`config.mk`:
```
export PLATFORM = asap7
export DESIGN_NAME = jtframe_lfbuf_memctl
export DESIGN_NICKNAME = d
export VERILOG_FILES = /design/src/rtl/jtframe_lfbuf_memctl_pkg.sv /design/src/rtl/jtframe_lfbuf_memctl.sv
export SDC_FILE = /design/constraint.sdc
export NUM_CORES = 1
export LEC_CHECK = 0
export BUFFER_PORTS_ARGS = -buffer_cell BUFx2_ASAP7_75t_R
export CORE_UTILIZATION = 40
export CORNER = TC
export CTS_CLUSTER_DIAMETER = 5
export CTS_CLUSTER_SIZE = 40
export DETAILED_ROUTE_END_ITERATION = 16
export PLACE_DENSITY = 0.65
export SETUP_SLACK_MARGIN = 20.0
export SKIP_LAST_GASP = 1
export SLEW_MARGIN = 25
export SYNTH_ARGS = -nofsm -noshare
export SYNTH_HDL_FRONTEND = slang
export SYNTH_SLANG_ARGS = --single-unit
```
`constraint.sdc`:
```
# times in ps, capacitances in fF
create_clock -name clk -period 360 [get_ports clk]
set_input_delay 90 -clock clk [delete_from_list [all_inputs] [get_ports clk]]
set_output_delay 90 -clock clk [all_outputs]
set_load 2 [all_outputs]
```
`src/rtl/jtframe_lfbuf_memctl_pkg.sv`:
```
// Shared types and address layout for the line-frame-buffer memory sequencer.
// Holds the sequencer state encoding and helpers that place the frame bit,
// line number and pixel index inside the external memory address.
package jtframe_lfbuf_memctl_pkg;

  typedef enum logic [2:0] {
    ST_IDLE    = 3'd0,
    ST_RD      = 3'd1,
    ST_WR_ADDR = 3'd2,
    ST_WR_REQ  = 3'd3,
    ST_WR_CLR  = 3'd4,
    ST_DONE    = 3'd5
  } state_e;

  // Memory address is {frame, line, pixel}, pixel in the LSBs
  localparam int unsigned PIX_LSB = 0;

  function automatic int unsigned line_lsb(input int unsigned hw);
    return hw;
  endfunction

  function automatic int unsigned frame_bit(input int unsigned vw, input int unsigned hw);
    return vw + hw;
  endfunction

  function automatic int unsigned addr_width(input int unsigned vw, input int unsigned hw);
    return 1 + vw + hw;
  endfunction

endpackage

```
`src/rtl/jtframe_lfbuf_memctl.sv`:
```
// Line-frame-buffer memory sequencer.
// Each line: during H-blank reads the next display line (vrender) from the
// displayed frame (~frame) into the screen buffer, then dumps the completed
// object line (ln_v) into the drawing frame, clearing each buffer word.
// Ports:
//   clk, rst               clock, async active-high reset
//   lhbl, lvbl             blanking inputs (active low)
//   vrender, frame         read line / drawing frame select
//   ln_hs, ln_v            core line start pulse and its line number
//   line                   line-buffer half owned by the core
//   fb_addr/fb_din/fb_clr  dump-side buffer port (1-cycle read latency)
//   fb_done                one-cycle pulse when a dump completes
//   rd_addr/fb_dout/scr_we screen-buffer write port
//   mem_*                  16-bit external memory request/ack port
//   rd_ovf                 sticky read-overflow flag, cleared on lvbl fall
module jtframe_lfbuf_memctl
  import jtframe_lfbuf_memctl_pkg::*;
#(
  parameter int unsigned VW   = 8,
  parameter int unsigned HW   = 9,
  parameter int unsigned HLEN = 256
) (
  input  logic                  clk,
  input  logic                  rst,
  input  logic                  lhbl,
  input  logic                  lvbl,
  input  logic [VW-1:0]         vrender,
  input  logic                  frame,
  input  logic                  ln_hs,
  input  logic [VW-1:0]         ln_v,
  output logic                  line,
  output logic [HW-1:0]         fb_addr,
  input  logic [15:0]           fb_din,
  output logic                  fb_clr,
  output logic                  fb_done,
  output logic [HW-1:0]         rd_addr,
  output logic [15:0]           fb_dout,
  output logic                  scr_we,
  output logic                  mem_req,
  output logic                  mem_we,
  output logic [VW+HW:0]        mem_addr,
  output logic [15:0]           mem_din,
  input  logic [15:0]           mem_dout,
  input  logic                  mem_ack,
  output logic                  rd_ovf
);

  localparam int unsigned AW        = addr_width(VW, HW);
  localparam int unsigned FRAME_POS = frame_bit(VW, HW);
  localparam int unsigned LINE_POS  = line_lsb(HW);
  localparam logic [HW-1:0] LAST    = HW'(HLEN - 1);

  function automatic logic [AW-1:0] mk_addr(input logic f, input logic [VW-1:0] ln,
                                            input logic [HW-1:0] px);
    return (AW'(f) << FRAME_POS) | (AW'(ln) << LINE_POS) | (AW'(px) << PIX_LSB);
  endfunction

  state_e          state_q, state_d;
  logic [HW-1:0]   cnt_q, cnt_d;
  logic [VW-1:0]   rd_line_q, rd_line_d;
  logic [VW-1:0]   wr_line_q, wr_line_d;
  logic            wr_job_q, wr_job_d;
  logic            armed_q, armed_d;
  logic            hb_pend_q, hb_pend_d;
  logic            lhbl_l_q, lhbl_l_d;
  logic            lvbl_l_q, lvbl_l_d;
  logic            line_q, line_d;
  logic [HW-1:0]   fb_addr_q, fb_addr_d;
  logic            fb_clr_q, fb_clr_d;
  logic            fb_done_q, fb_done_d;
  logic [HW-1:0]   rd_addr_q, rd_addr_d;
  logic [15:0]     fb_dout_q, fb_dout_d;
  logic            scr_we_q, scr_we_d;
  logic            mem_req_q, mem_req_d;
  logic            mem_we_q, mem_we_d;
  logic [AW-1:0]   mem_addr_q, mem_addr_d;
  logic [15:0]     mem_din_q, mem_din_d;
  logic            rd_ovf_q, rd_ovf_d;

  logic            hb_fall_c, vb_fall_c, rd_end_c, wr_job_c;

  assign line     = line_q;
  assign fb_addr  = fb_addr_q;
  assign fb_clr   = fb_clr_q;
  assign fb_done  = fb_done_q;
  assign rd_addr  = rd_addr_q;
  assign fb_dout  = fb_dout_q;
  assign scr_we   = scr_we_q;
  assign mem_req  = mem_req_q;
  assign mem_we   = mem_we_q;
  assign mem_addr = mem_addr_q;
  assign mem_din  = mem_din_q;
  assign rd_ovf   = rd_ovf_q;

  // Next-state and registered-output logic
  always_comb begin
    state_d    = state_q;
    cnt_d      = cnt_q;
    rd_line_d  = rd_line_q;
    wr_line_d  = wr_line_q;
    wr_job_d   = wr_job_q;
    line_d     = line_q;
    fb_addr_d  = fb_addr_q;
    rd_addr_d  = rd_addr_q;
    fb_dout_d  = fb_dout_q;
    mem_req_d  = mem_req_q;
    mem_we_d   = mem_we_q;
    mem_addr_d = mem_addr_q;
    mem_din_d  = mem_din_q;
    rd_ovf_d   = rd_ovf_q;
    fb_clr_d   = 1'b0;
    fb_done_d  = 1'b0;
    scr_we_d   = 1'b0;
    lhbl_l_d   = lhbl;
    lvbl_l_d   = lvbl;
    rd_end_c   = 1'b0;
    wr_job_c   = wr_job_q;

    hb_fall_c  = lhbl_l_q & ~lhbl;
    vb_fall_c  = lvbl_l_q & ~lvbl;
    hb_pend_d  = hb_pend_q | hb_fall_c;
    armed_d    = armed_q | ln_hs;
    if (vb_fall_c) rd_ovf_d = 1'b0;

    case (state_q)
      ST_IDLE: begin
        if (hb_pend_q) begin
          // keep an edge arriving in the same cycle the pending one is served
          hb_pend_d = hb_fall_c;
          cnt_d     = '0;
          if (armed_q) begin
            line_d    = ~line_q;
            wr_line_d = ln_v;
            wr_job_c  = 1'b1;
            armed_d   = ln_hs;
          end
          wr_job_d = wr_job_c;
          if (lvbl) begin
            rd_line_d  = vrender;
            mem_req_d  = 1'b1;
            mem_we_d   = 1'b0;
            mem_addr_d = mk_addr(~frame, vrender, '0);
            state_d    = ST_RD;
          end else if (wr_job_c) begin
            fb_addr_d = '0;
            state_d   = ST_WR_ADDR;
          end
        end
      end

      ST_RD: begin
        if (mem_req_q) begin
          // an issued request always waits for its ack, even past H-blank
          if (mem_ack) begin
            scr_we_d  = 1'b1;
            rd_addr_d = cnt_q;
            fb_dout_d = mem_dout;
            mem_req_d = 1'b0;
            if (cnt_q == LAST) begin
              rd_end_c = 1'b1;
            end else if (lhbl) begin
              rd_end_c = 1'b1;
              rd_ovf_d = 1'b1;
            end else begin
              cnt_d = cnt_q + HW'(1);
            end
          end
        end else if (lhbl) begin
          rd_end_c = 1'b1;
          rd_ovf_d = 1'b1;
        end else begin
          mem_req_d  = 1'b1;
          mem_addr_d = mk_addr(~frame, rd_line_q, cnt_q);
        end
        if (rd_end_c) begin
          cnt_d = '0;
          if (wr_job_q) begin
            fb_addr_d = '0;
            state_d   = ST_WR_ADDR;
          end else begin
            state_d = ST_IDLE;
          end
        end
      end

      // fb_addr already points at cnt; fb_din is valid next cycle
      ST_WR_ADDR: state_d = ST_WR_REQ;

      ST_WR_REQ: begin
        if (!mem_req_q) begin
          mem_req_d  = 1'b1;
          mem_we_d   = 1'b1;
          mem_addr_d = mk_addr(frame, wr_line_q, cnt_q);
          mem_din_d  = fb_din;
        end else if (mem_ack) begin
          mem_req_d = 1'b0;
          fb_clr_d  = 1'b1;
          state_d   = ST_WR_CLR;
        end
      end

      ST_WR_CLR: begin
        if (cnt_q == LAST) begin
          cnt_d     = '0;
          fb_done_d = 1'b1;
          state_d   = ST_DONE;
        end else begin
          cnt_d     = cnt_q + HW'(1);
          fb_addr_d = cnt_q + HW'(1);
          state_d   = ST_WR_ADDR;
        end
      end

      ST_DONE: begin
        wr_job_d = 1'b0;
        state_d  = ST_IDLE;
      end

      default: state_d = ST_IDLE;
    endcase
  end

  // State and output registers
  always_ff @(posedge clk or posedge rst) begin
    if (rst) begin
      state_q    <= ST_IDLE;
      cnt_q      <= '0;
      rd_line_q  <= '0;
      wr_line_q  <= '0;
      wr_job_q   <= 1'b0;
      armed_q    <= 1'b0;
      hb_pend_q  <= 1'b0;
      lhbl_l_q   <= 1'b0;
      lvbl_l_q   <= 1'b0;
      line_q     <= 1'b0;
      fb_addr_q  <= '0;
      fb_clr_q   <= 1'b0;
      fb_done_q  <= 1'b0;
      rd_addr_q  <= '0;
      fb_dout_q  <= '0;
      scr_we_q   <= 1'b0;
      mem_req_q  <= 1'b0;
      mem_we_q   <= 1'b0;
      mem_addr_q <= '0;
      mem_din_q  <= '0;
      rd_ovf_q   <= 1'b0;
    end else begin
      state_q    <= state_d;
      cnt_q      <= cnt_d;
      rd_line_q  <= rd_line_d;
      wr_line_q  <= wr_line_d;
      wr_job_q   <= wr_job_d;
      armed_q    <= armed_d;
      hb_pend_q  <= hb_pend_d;
      lhbl_l_q   <= lhbl_l_d;
      lvbl_l_q   <= lvbl_l_d;
      line_q     <= line_d;
      fb_addr_q  <= fb_addr_d;
      fb_clr_q   <= fb_clr_d;
      fb_done_q  <= fb_done_d;
      rd_addr_q  <= rd_addr_d;
      fb_dout_q  <= fb_dout_d;
      scr_we_q   <= scr_we_d;
      mem_req_q  <= mem_req_d;
      mem_we_q   <= mem_we_d;
      mem_addr_q <= mem_addr_d;
      mem_din_q  <= mem_din_d;
      rd_ovf_q   <= rd_ovf_d;
    end
  end

endmodule
```
==> flow_metrics.py, run 1 <==
metrics = {
    "clocking": {
        "clockRootBuffer": "BUFx4",
        "insertion_delay_ps": 69,
        "htreeDepth": 3,
        "cts_buffer_depth": 2,
        "clkTransAtPathRegs_ps": 34,
        "clock-sinks": 108,
        "hold_buffers": 0,
        "cts_buffers": 9,
        "postCtsSetupBuffers": 0,
        "cts_tree": "done",
    },
    "die": {
        "num_io_pins": 130,
        "die_area_um2": 251,
        "rows": 50,
        "die_x_um": 15.8,
        "core-area_um2": 186,
        "initial_core_util": 0.413,
        "die_h_um": 15.8,
    },
    "synthesis": {
        "synth_cells": 532,
        "yosysWarnings": 1,
        "ys_seq_area_frac": 0.534,
        "syn_area_per_cell_um2": 0.144,
        "ys_types": 30,
        "async_reset_ff_frac": 1.00,
        "synthesis.area_um2": 76.7,
        "synthFlopType": "DFFASRHQNx1",
        "ys_seq_elements": 108,
    },
    "route": {
        "wl_m3_um": 800,
        "dr.pass1.iters": 4,
        "wire_per_inst_um": 1.91,
        "antenna_left": 0,
        "wl_m4_um": 157,
        "vias_per_cell": 6.53,
        "vias": 5681,
        "totalWireLength_um": 1660,
        "drc_errors": 0,
        "drt_iter0_drc": 187,
        "route.layer.m2.wl_um": 620,
    },
    "hold_path": {
        "holdCritPathClass": "in -> reg",
        "min_from": "lvbl",
        "hold_end": "lvbl_l_q",
        "hold_depth": 1,
    },
    "critical_path": {
        "cp_max_fo": 9,
        "r2r.worst_path.cells": 5,
        "cp.required_ps": 422,
        "critPathCaptureType": "flip-flop",
        "cpPeakStageDelay_ps": 66,
        "worst_setup_path_start_kind": "flip-flop",
        "path_class": "reg -> reg",
        "r2r-end": "fb_addr[5]",
        "r2r_slack_ps": 34,
        "cp_data_arrival_time_ps": 388,
        "r2r-start": "cnt_q[2]",
        "critPathBufInv": 0,
        "crit_path_cell_trace": "OR5x1 -> OR5x2 -> OA211x2 -> OR4x2 -> AO32x1",
        "cpMaxStageDelayCell": "DFFASRHQNx1",
        "path_delay_family": "simple AND/OR/NAND/NOR gates",
    },
    "place": {
        "port_buffers": 129,
        "dp_hpwl_um": 1250,
        "place_area_um2": 93.2,
        "gp_congestion": 0.584,
    },
    "pwr": {
        "leakage_nw": 63.2,
        "ir_drop_uv": 4050,
        "power.total_w": 0.00176,
        "power.density_nw_per_um2": 18500,
    },
    "timing": {
        "slew_headroom": 0.655,
        "finalClockSkew_ps": 6.60,
        "hold_viol": 0,
        "tightestPinTransition_ps": 110,
        "setup-tns-final_ps": 0,
        "setup_viol": 0,
        "finalMaxSlewViolations": 0,
        "fmaxAchievable_ghz": 3.07,
        "rsz0062_at_grt": "false",
        "layout_min_cycle_time_ps": 326,
        "fin_crit_sh": 0.906,
    },
    "flow_run": {
        "drv_cap": 0,
    },
    "finish": {
        "utilization": 0.510,
        "area_growth_pct": 23.6,
        "drive_above_1_share": 0.371,
        "fillers": 1018,
        "insertedDiodeCount": 0,
        "regArea_um2": 40.9,
        "nNetsFinal": 821,
        "multi_input_area_um2": 28.8,
        "fin_area_um2": 94.8,
    },
    "grt": {
        "grt_max_degree": 45,
        "overflow": 0,
        "grt_pass1_vias": 5332,
        "grtUsageTotal": 0.0819,
        "grt_pass1_wl_um": 2640,
    },
    "status": {
        "status": "finished clean",
    },
}
==> worst reg2reg max path, stage by stage (launching register included) <==
cell	delay, ps
DFFASRHQNx1	66
OR5x1	51
OR5x2	62
OA211x2	46
OR4x2	55
AO32x1	39
==> power breakdown <==
group / switching [W] / internal [W] / total (W)
registers: 0.0000656 / 0.000533 / 0.000598
logic: 0.000499 / 0.000480 / 0.000979
clock network: 0.000118 / 0.0000619 / 0.000180
total: 0.000683 / 0.00107 / 0.00176
==> logic make-up (layout without fill, tap and decap cells) <==
group                  Yosys count  count (layout)  share of synthesized area
XOR/XNOR                         3               3                    0.00627
buffers and inverters          134             265                     0.0909
AO/OA/AOI/OAI                  176             176                      0.238
other                            1             108                   0.000570
flip-flops                     108             108                      0.534
AND/OR/NAND/NOR                110             110                      0.130
==> how the worst max path moves through the flow <==
| stage | from | end | cells after the start |
|---|---|---|---|
| after floorplan | cnt_q[0] | fb_addr[0] | 6 |
| after global placement | cnt_q[4] | fb_addr[7] | 5 |
| after detailed placement | cnt_q[0] | fb_addr[5] | 5 |
| after CTS | cnt_q[2] | fb_addr[5] | 5 |
| after global routing | mem_req | mem_req | 2 |
| final | cnt_q[2] | fb_addr[5] | 5 |
==> cell usage after synthesis (2+ instances only) <==
library cell	number	area (µm²)
OAI22x1	8	1.17
AND4x1	2	0.204
AO21x1	53	4.64
OAI21x1	6	0.700
INVx1	98	4.29
NAND2x1	40	3.50
DFFASRHQNx1	108	40.9
OA21x2	76	7.76
OA211x2	9	1.05
OR3x1	19	1.66
BUFx2	34	2.48
AOI21x1	4	0.467
NOR3x1	2	0.321
NOR2x1	6	0.525
OR5x1	4	0.467
XOR2x2	2	0.321
AND2x2	10	0.875
AO32x1	16	1.87
OR2x2	15	1.31
AND3x1	10	0.875
==> registers in the layout, summed over array words and instances (netlist names), 3 cells and up <==
| signal | flops |
|---|---|
| fb_addr | 9 |
| state_q | 3 |
| rd_line_q | 8 |
| fb_dout | 16 |
| mem_addr | 18 |
| wr_line_q | 8 |
| rd_addr | 9 |
| mem_din | 16 |
| cnt_q | 9 |
==> placed cells by master, fill, tap and decap left out, types with 6 or more instances in the layout <==
cell type and instances:
AO21x1 53, OR2x2 15, OA21x2 76, OAI21x1 6
NAND2x1 39, AND3x1 10, OAI22x1 8, AO32x1 16
BUFx3 21, BUFx4 9, AND2x2 10, DFFASRHQNx1 108
NOR2x1 6, TIEHIx1 108, BUFx2 129, OA211x2 9
INVx1 96, OR3x1 19
==> per-stage QoR <==
| stage | hold WS [ps] | std cells | setup WS [ps] |
|---|---|---|---|
| 5_1_grt | 21.6 | 870 | 23.1 |
| 2_1_floorplan | 51.2 | 639 | 13.8 |
| 3_3_place_gp | 52.0 | 855 | 40.1 |
| 6_report | 28.1 | 870 | 34.0 |
| 4_1_cts | 24.8 | 870 | 28.6 |
| 3_5_place_dp | 52.3 | 855 | 35.3 |
==> cell type report <==
class / count / share of cell area
Clock inverter: 5 / 0.00477
Inverter: 98 / 0.0457
Tap cell: 100 / 0.0308
Timing Repair Buffer: 152 / 0.122
Clock buffer: 10 / 0.0115
Sequential cell: 108 / 0.432
Tie cell: 108 / 0.0498
Multi-Input combinational cell: 289 / 0.304
==> per-layer routing <==
metal / GRT usage / part of all wire / vias up
M1: - / - / 2107
M2: 0.185 / 0.37 / 3138
M3: 0.163 / 0.48 / 358
M4: 0.0243 / 0.095 / 78
M5: 0.0301 / 0.048 / 0
M6: 0 / 0 / 0
M7: 0 / 0 / -
==> repair_timing <==
| item | 4_1_cts | 5_1_grt |
|---|---|---|
| gates resized for setup | 0 | 2 |
| hold endpoints to repair | 0 | 0 |
| endpoints found under the setup margin | 0 | 25 |
Note: power is estimated with default switching activity, not from simulation.
==> run 2: changes to the inputs <==
- CTS_BUF_LIST: default -> BUFx4_ASAP7_75t_R
- SLEW_MARGIN: 25 -> 20
==> run 2 against run 1 <==
Clock skew about the same. Power decreased by 0.46%. First-iteration DRC count up 9.1%. Global-route usage about the same.
==> flow_metrics.py, run 2 (same netlist as run 1, synthesis figures left out) <==
metrics = {
    "status": {
        "status": "finished clean",
    },
    "hold_path": {
        "holdCritPathClass": "in -> reg",
    },
    "grt": {
        "use_m3": 0.163,
        "grt_max_degree": 45,
        "busiest_layer": "M2",
        "gr-usage-m2": 0.185,
        "grtUsagem4": 0.0243,
        "grt_pass1_vias": 5332,
        "grt_pass1_wl_um": 2640,
        "grtUsageTotal": 0.0818,
        "overflow": 0,
    },
    "finish": {
        "final_cell_mix": "129 x BUFx2, 108 x DFFASRHQNx1, 108 x TIEHIx1",
        "largest_register_ffs": 18,
        "mostFrequentLayoutCell": "BUFx2",
        "insertedDiodeCount": 0,
        "utilization": 0.509,
        "nNetsFinal": 821,
        "fin_area_um2": 94.7,
        "drive_above_1_share": 0.371,
        "area_growth_pct": 23.4,
    },
    "critical_path": {
        "cpPeakStageDelay_ps": 67,
        "worst_setup_path_start_kind": "flip-flop",
        "cp.required_ps": 423,
        "crit_path_cell_trace": "OR5x1 -> OR5x2 -> OA211x2 -> OR4x2 -> AO32x1",
        "cp_data_arrival_time_ps": 390,
        "cpMaxStageDelayCell": "DFFASRHQNx1",
        "path_delay_family": "simple AND/OR/NAND/NOR gates",
        "critPathCaptureType": "flip-flop",
        "cp_max_fo": 9,
        "critPathBufInv": 0,
        "path_class": "reg -> reg",
    },
    "clocking": {
        "clkTransAtPathRegs_ps": 34,
        "hold_buffers": 0,
        "cts_tree": "done",
        "htreeDepth": 3,
        "clockRootBuffer": "BUFx4",
        "insertion_delay_ps": 69,
        "clock-sinks": 108,
        "cts_buffer_depth": 2,
        "cts_buffers": 9,
    },
    "route": {
        "antenna_left": 0,
        "vias_per_cell": 6.49,
        "dr.pass1.iters": 6,
        "drc_errors": 0,
        "vias": 5645,
        "wire_per_inst_um": 1.90,
        "drt_iter0_drc": 204,
        "totalWireLength_um": 1660,
    },
    "timing": {
        "hold_viol": 0,
        "setup-tns-final_ps": 0,
        "layout_min_cycle_time_ps": 327,
        "rsz0062_at_grt": "false",
        "setup_viol": 0,
        "finalClockSkew_ps": 6.60,
        "fin_ws_ps": 33.3,
        "fin_crit_sh": 0.908,
        "fmaxAchievable_ghz": 3.06,
        "slew_headroom": 0.655,
        "tightestPinTransition_ps": 110,
        "finalMaxSlewViolations": 0,
    },
    "pwr": {
        "leakage_nw": 63.1,
        "power.density_nw_per_um2": 18500,
        "ir_drop_uv": 4050,
        "power.total_w": 0.00175,
    },
    "die": {
        "rows": 50,
        "initial_core_util": 0.413,
        "num_io_pins": 130,
        "die_area_um2": 251,
        "core-area_um2": 186,
        "die_x_um": 15.8,
        "die_h_um": 15.8,
    },
    "place": {
        "dp_hpwl_um": 1250,
        "dp_worst_setup_slack_ps": 35.3,
        "port_buffers": 129,
        "gp_congestion": 0.584,
        "place_area_um2": 93.2,
    },
    "flow_run": {
        "drv_cap": 0,
    },
}
-- run 2: layout make-up --
| type | instances | area [µm²] |
|---|---|---|
| multi-input cells | 289 | 28.8 |
| fillers | 1017 | 91.2 |
| repair buffers | 152 | 11.5 |
| clock inverters | 6 | 0.510 |
| clock buffers | 9 | 0.919 |
| inverters | 98 | 4.33 |
| well taps | 100 | 2.92 |
| tie cells | 108 | 4.72 |
| flip-flops and latches | 108 | 40.9 |
-- run 2: report_power, final --
group	switching (W)	internal [W]	total, W
clock	0.000119	0.0000534	0.000173
sequential	0.0000656	0.000533	0.000598
combinational	0.000499	0.000480	0.000979
-- run 2: worst paths after layout --
| kind | end | cells past startpoint | startpoint | slack [ps] |
|---|---|---|---|---|
| min in group asynchronous | mem_din[15] | 2 | rst | 38 |
| min | lvbl_l_q | 1 | lvbl | 28 |
| max reg2reg | fb_addr[5] | 5 | cnt_q[2] | 33 |
| max | fb_addr[5] | 5 | cnt_q[2] | 33 |
| max in group asynchronous | wr_line_q[4] | 3 | rst | 221 |
| min reg2reg | hb_pend_q | 1 | lhbl_l_q | 51 |
-- run 2: layer usage --
layer	wire (µm)	vias up	share of wire
M1	-	2107	-
M2	617	3100	0.37
M3	797	358	0.48
M4	159	80	0.096
M5	81	0	0.049
M6	0	0	0
M7	0	-	0
-- run 2: metrics by stage --
stage | cells | hold slack, ps
detailed placement | 855 | 52.3
global route | 870 | 21.3
floorplan | 639 | 51.2
CTS | 870 | 24.4
global placement | 855 | 52.0
finish | 870 | 27.7
-- run 2: worst reg2reg max path: cells and delay by family (launching register included) --
| kind | cells | stage delay (ps) |
|---|---|---|
| compound gates | 2 | 85 |
| flops | 1 | 67 |
| simple gates | 3 | 169 |
-- run 2: what timing repair did --
action,in CTS,in global routing
setup buffers,0,0
resized for setup,0,2
endpoints found under the setup margin,0,25
==> run 3: changes to the inputs <==
- ABC_AREA: default -> 1
- PLACE_DENSITY: 0.65 -> default
==> run 3 against run 2 <==
Register-to-register slack better by 8 ps. Critical path type unchanged. Final cell count up 4.5%. Largest cell class unchanged. Non-clock buffer count down 6. Critical endpoint is now line. Die area grew 4.4%. Clock power about the same.
==> flow_metrics.py, run 3 <==
metrics = {
    "status": {
        "status": "finished clean",
    },
    "clocking": {
        "cts_buffers": 9,
        "insertion_delay_ps": 67,
        "htreeDepth": 3,
        "clkTransAtPathRegs_ps": 31,
        "clockRootBuffer": "BUFx4",
        "clock-sinks": 108,
        "cts_tree": "done",
        "cts_buffer_depth": 2,
        "ctsResizeCount": 0,
    },
    "place": {
        "dp_hpwl_um": 1250,
        "port_buffers": 129,
        "dp_worst_setup_slack_ps": 34.9,
        "gp_congestion": 0.546,
    },
    "die": {
        "die_x_um": 16.2,
        "rows": 52,
        "die_area_um2": 262,
        "core-area_um2": 199,
        "die_h_um": 16.2,
        "num_io_pins": 130,
        "initial_core_util": 0.406,
    },
    "critical_path": {
        "critPathCaptureType": "flip-flop",
        "cp_data_arrival_time_ps": 370,
        "cpMaxStageDelayCell": "DFFASRHQNx1",
        "r2r_slack_ps": 41,
        "cp_max_fo": 18,
        "path_delay_family": "simple AND/OR/NAND/NOR gates",
        "cpPeakStageDelay_ps": 99,
        "path_class": "reg -> reg",
        "cp.required_ps": 410,
        "worst_setup_path_start_kind": "flip-flop",
        "cp_num_cells": 5,
        "r2r-end": "line",
        "crit_path_cell_trace": "INVx3 -> NOR2x2 -> NAND2x2 -> NOR2x1 -> XOR2x2",
        "critPathBufInv": 1,
        "r2r-start": "state_q[1]",
        "r2r.worst_path.cells": 5,
    },
    "synthesis": {
        "synth_area_leaders": "DFFASRHQNx1 51%, OAI21x1 12%, NOR2x1 7.8%",
        "synth_largest_area_cell": "DFFASRHQNx1",
        "async_reset_ff_frac": 1.00,
        "ys_seq_elements": 108,
        "yosysWarnings": 1,
        "netlist_top_cells_count": "108 x DFFASRHQNx1, 103 x INVx1, 83 x OAI21x1",
        "syn_area_per_cell_um2": 0.144,
        "ys_seq_area_frac": 0.508,
        "ys_types": 25,
        "yosysTopAreaCellShare": 0.508,
        "synthesis.area_um2": 80.6,
        "synth.most_common_cell": "DFFASRHQNx1",
        "synth_cells": 559,
        "synthFlopType": "DFFASRHQNx1",
    },
    "grt": {
        "grt_pass1_vias": 5287,
        "overflow": 0,
        "grtUsageTotal": 0.0783,
        "grt_pass1_wl_um": 2670,
        "grt_max_degree": 52,
    },
    "route": {
        "wire_per_inst_um": 1.82,
        "drt_iter0_drc": 135,
        "antenna_left": 0,
        "wl_m3_um": 769,
        "vias_per_cell": 6.17,
        "dr.pass1.iters": 2,
        "route.layer.m2.wl_um": 682,
        "drc_errors": 0,
        "wl_m4_um": 138,
        "totalWireLength_um": 1650,
        "vias": 5608,
    },
    "pwr": {
        "leakage_nw": 64.7,
        "swShare": 0.448,
        "p_seq_frac": 0.350,
        "p_int_w": 0.000875,
        "power.switching_w": 0.000710,
        "p_clk_frac": 0.111,
        "ir_drop_uv": 4490,
        "pwr-share-comb": 0.540,
        "power.density_nw_per_um2": 16000,
    },
    "timing": {
        "fin_crit_sh": 0.886,
        "finalMaxSlewViolations": 0,
        "tightestPinTransition_ps": 156,
        "hold_viol": 0,
        "slew_headroom": 0.514,
        "fmaxAchievable_ghz": 3.13,
        "setup-tns-final_ps": 0,
        "setup_viol": 0,
        "layout_min_cycle_time_ps": 319,
        "finalClockSkew_ps": 5.46,
        "fin_ws_ps": 41.0,
        "rsz0062_at_grt": "false",
    },
    "finish": {
        "insertedDiodeCount": 0,
        "drive_above_1_share": 0.256,
        "area_growth_pct": 23.1,
        "mostFrequentLayoutCell": "BUFx2",
        "multi_input_area_um2": 33.0,
        "largest_register_ffs": 18,
        "fillers": 1069,
        "nNetsFinal": 856,
        "regArea_um2": 40.9,
        "final_cell_mix": "129 x BUFx2, 108 x DFFASRHQNx1, 108 x TIEHIx1",
    },
    "hold_path": {
        "holdCritPathClass": "in -> reg",
        "min_from": "lhbl",
        "hold_depth": 1,
        "hold_end": "lhbl_l_q",
    },
    "flow_run": {
        "drv_cap": 0,
    },
}
[run 3: cell count changes after synthesis, sizes merged, moves of 8 or more]
| cell | change |
|---|---|
| AO21 | +10 |
| NOR2 | +71 |
| OR3 | -18 |
| OAI21 | +77 |
| OA211 | -9 |
| INV | +9 |
| OA21 | -57 |
| AND2 | -8 |
| BUF | -14 |
| AO32 | -16 |
| OR2 | -15 |
[run 3: kinds of logic (layout without fill, tap and decap cells)]
group | Yosys count | in the layout | synth area share
AOI/OAI and AO/OA | 177 | 177 | 0.233
and+or+nand+nor | 135 | 135 | 0.159
buffers and inverters | 129 | 268 | 0.0822
DFF | 108 | 108 | 0.508
xor gates and xnor gates | 9 | 9 | 0.0179
other | 1 | 108 | 0.000543
[run 3: layout make-up]
| class | instances | share of cell area |
|---|---|---|
| flip-flops and latches | 108 | 0.413 |
| inverters | 107 | 0.0484 |
| multi-input cells | 321 | 0.332 |
| repair buffers | 146 | 0.114 |
| clock inverters | 4 | 0.00323 |
| well taps | 104 | 0.0306 |
| tie cells | 108 | 0.0476 |
| clock buffers | 11 | 0.0113 |
[run 3: power by group through the flow]
stage | sequential, W | clock (W) | combinational (W)
floorplan | 0.000553 | 0 | 0.000686
global placement | 0.000567 | 0 | 0.000831
detailed placement | 0.000569 | 0 | 0.000842
CTS | 0.000558 | 0.000182 | 0.000844
global route | 0.000561 | 0.000192 | 0.000902
finish | 0.000554 | 0.000175 | 0.000856
[run 3: worst register-to-register path, delay by kind of cell (launching register included)]
family	cells	stage delay (ps)
and+or+nand+nor	3	113
DFF	1	99
xor gates and xnor gates	1	58
buffers and inverters	1	32
[run 3: how the worst max path moves through the flow]
stage	from	end
finish	state_q[1]	line
CTS	state_q[2]	cnt_q[4]
global route	cnt_q[1]	fb_addr[4]
detailed placement	lhbl	cnt_q[1]
floorplan	state_q[2]	mem_addr[0]
global placement	lhbl	cnt_q[1]
[run 3: per-layer routing]
layer | share of wire | vias up | GRT usage
M2 | 0.41 | 3118 | 0.192
M4 | 0.084 | 70 | 0.0235
M6 | 0 | 0 | 0
M5 | 0.037 | 0 | 0.0233
M1 | - | 2119 | -
M7 | 0 | - | 0
M3 | 0.47 | 301 | 0.147
[run 3: what timing repair did]
action,CTS,global route
hold buffers,0,0
setup endpoints to repair,0,7
setup buffers,0,3
[run 3: through the flow]
stage	cells	total power (W)	area, µm²	util	hold WS, ps
floorplan	666	0.00124	85.3	-	51.7
global placement	891	0.00140	97.3	0.490	53.9
detailed placement	891	0.00141	97.3	0.490	54.4
CTS	906	0.00158	98.8	0.497	26.8
global route	909	0.00165	99.2	0.499	23.6
finish	909	0.00159	99.2	0.499	29.7
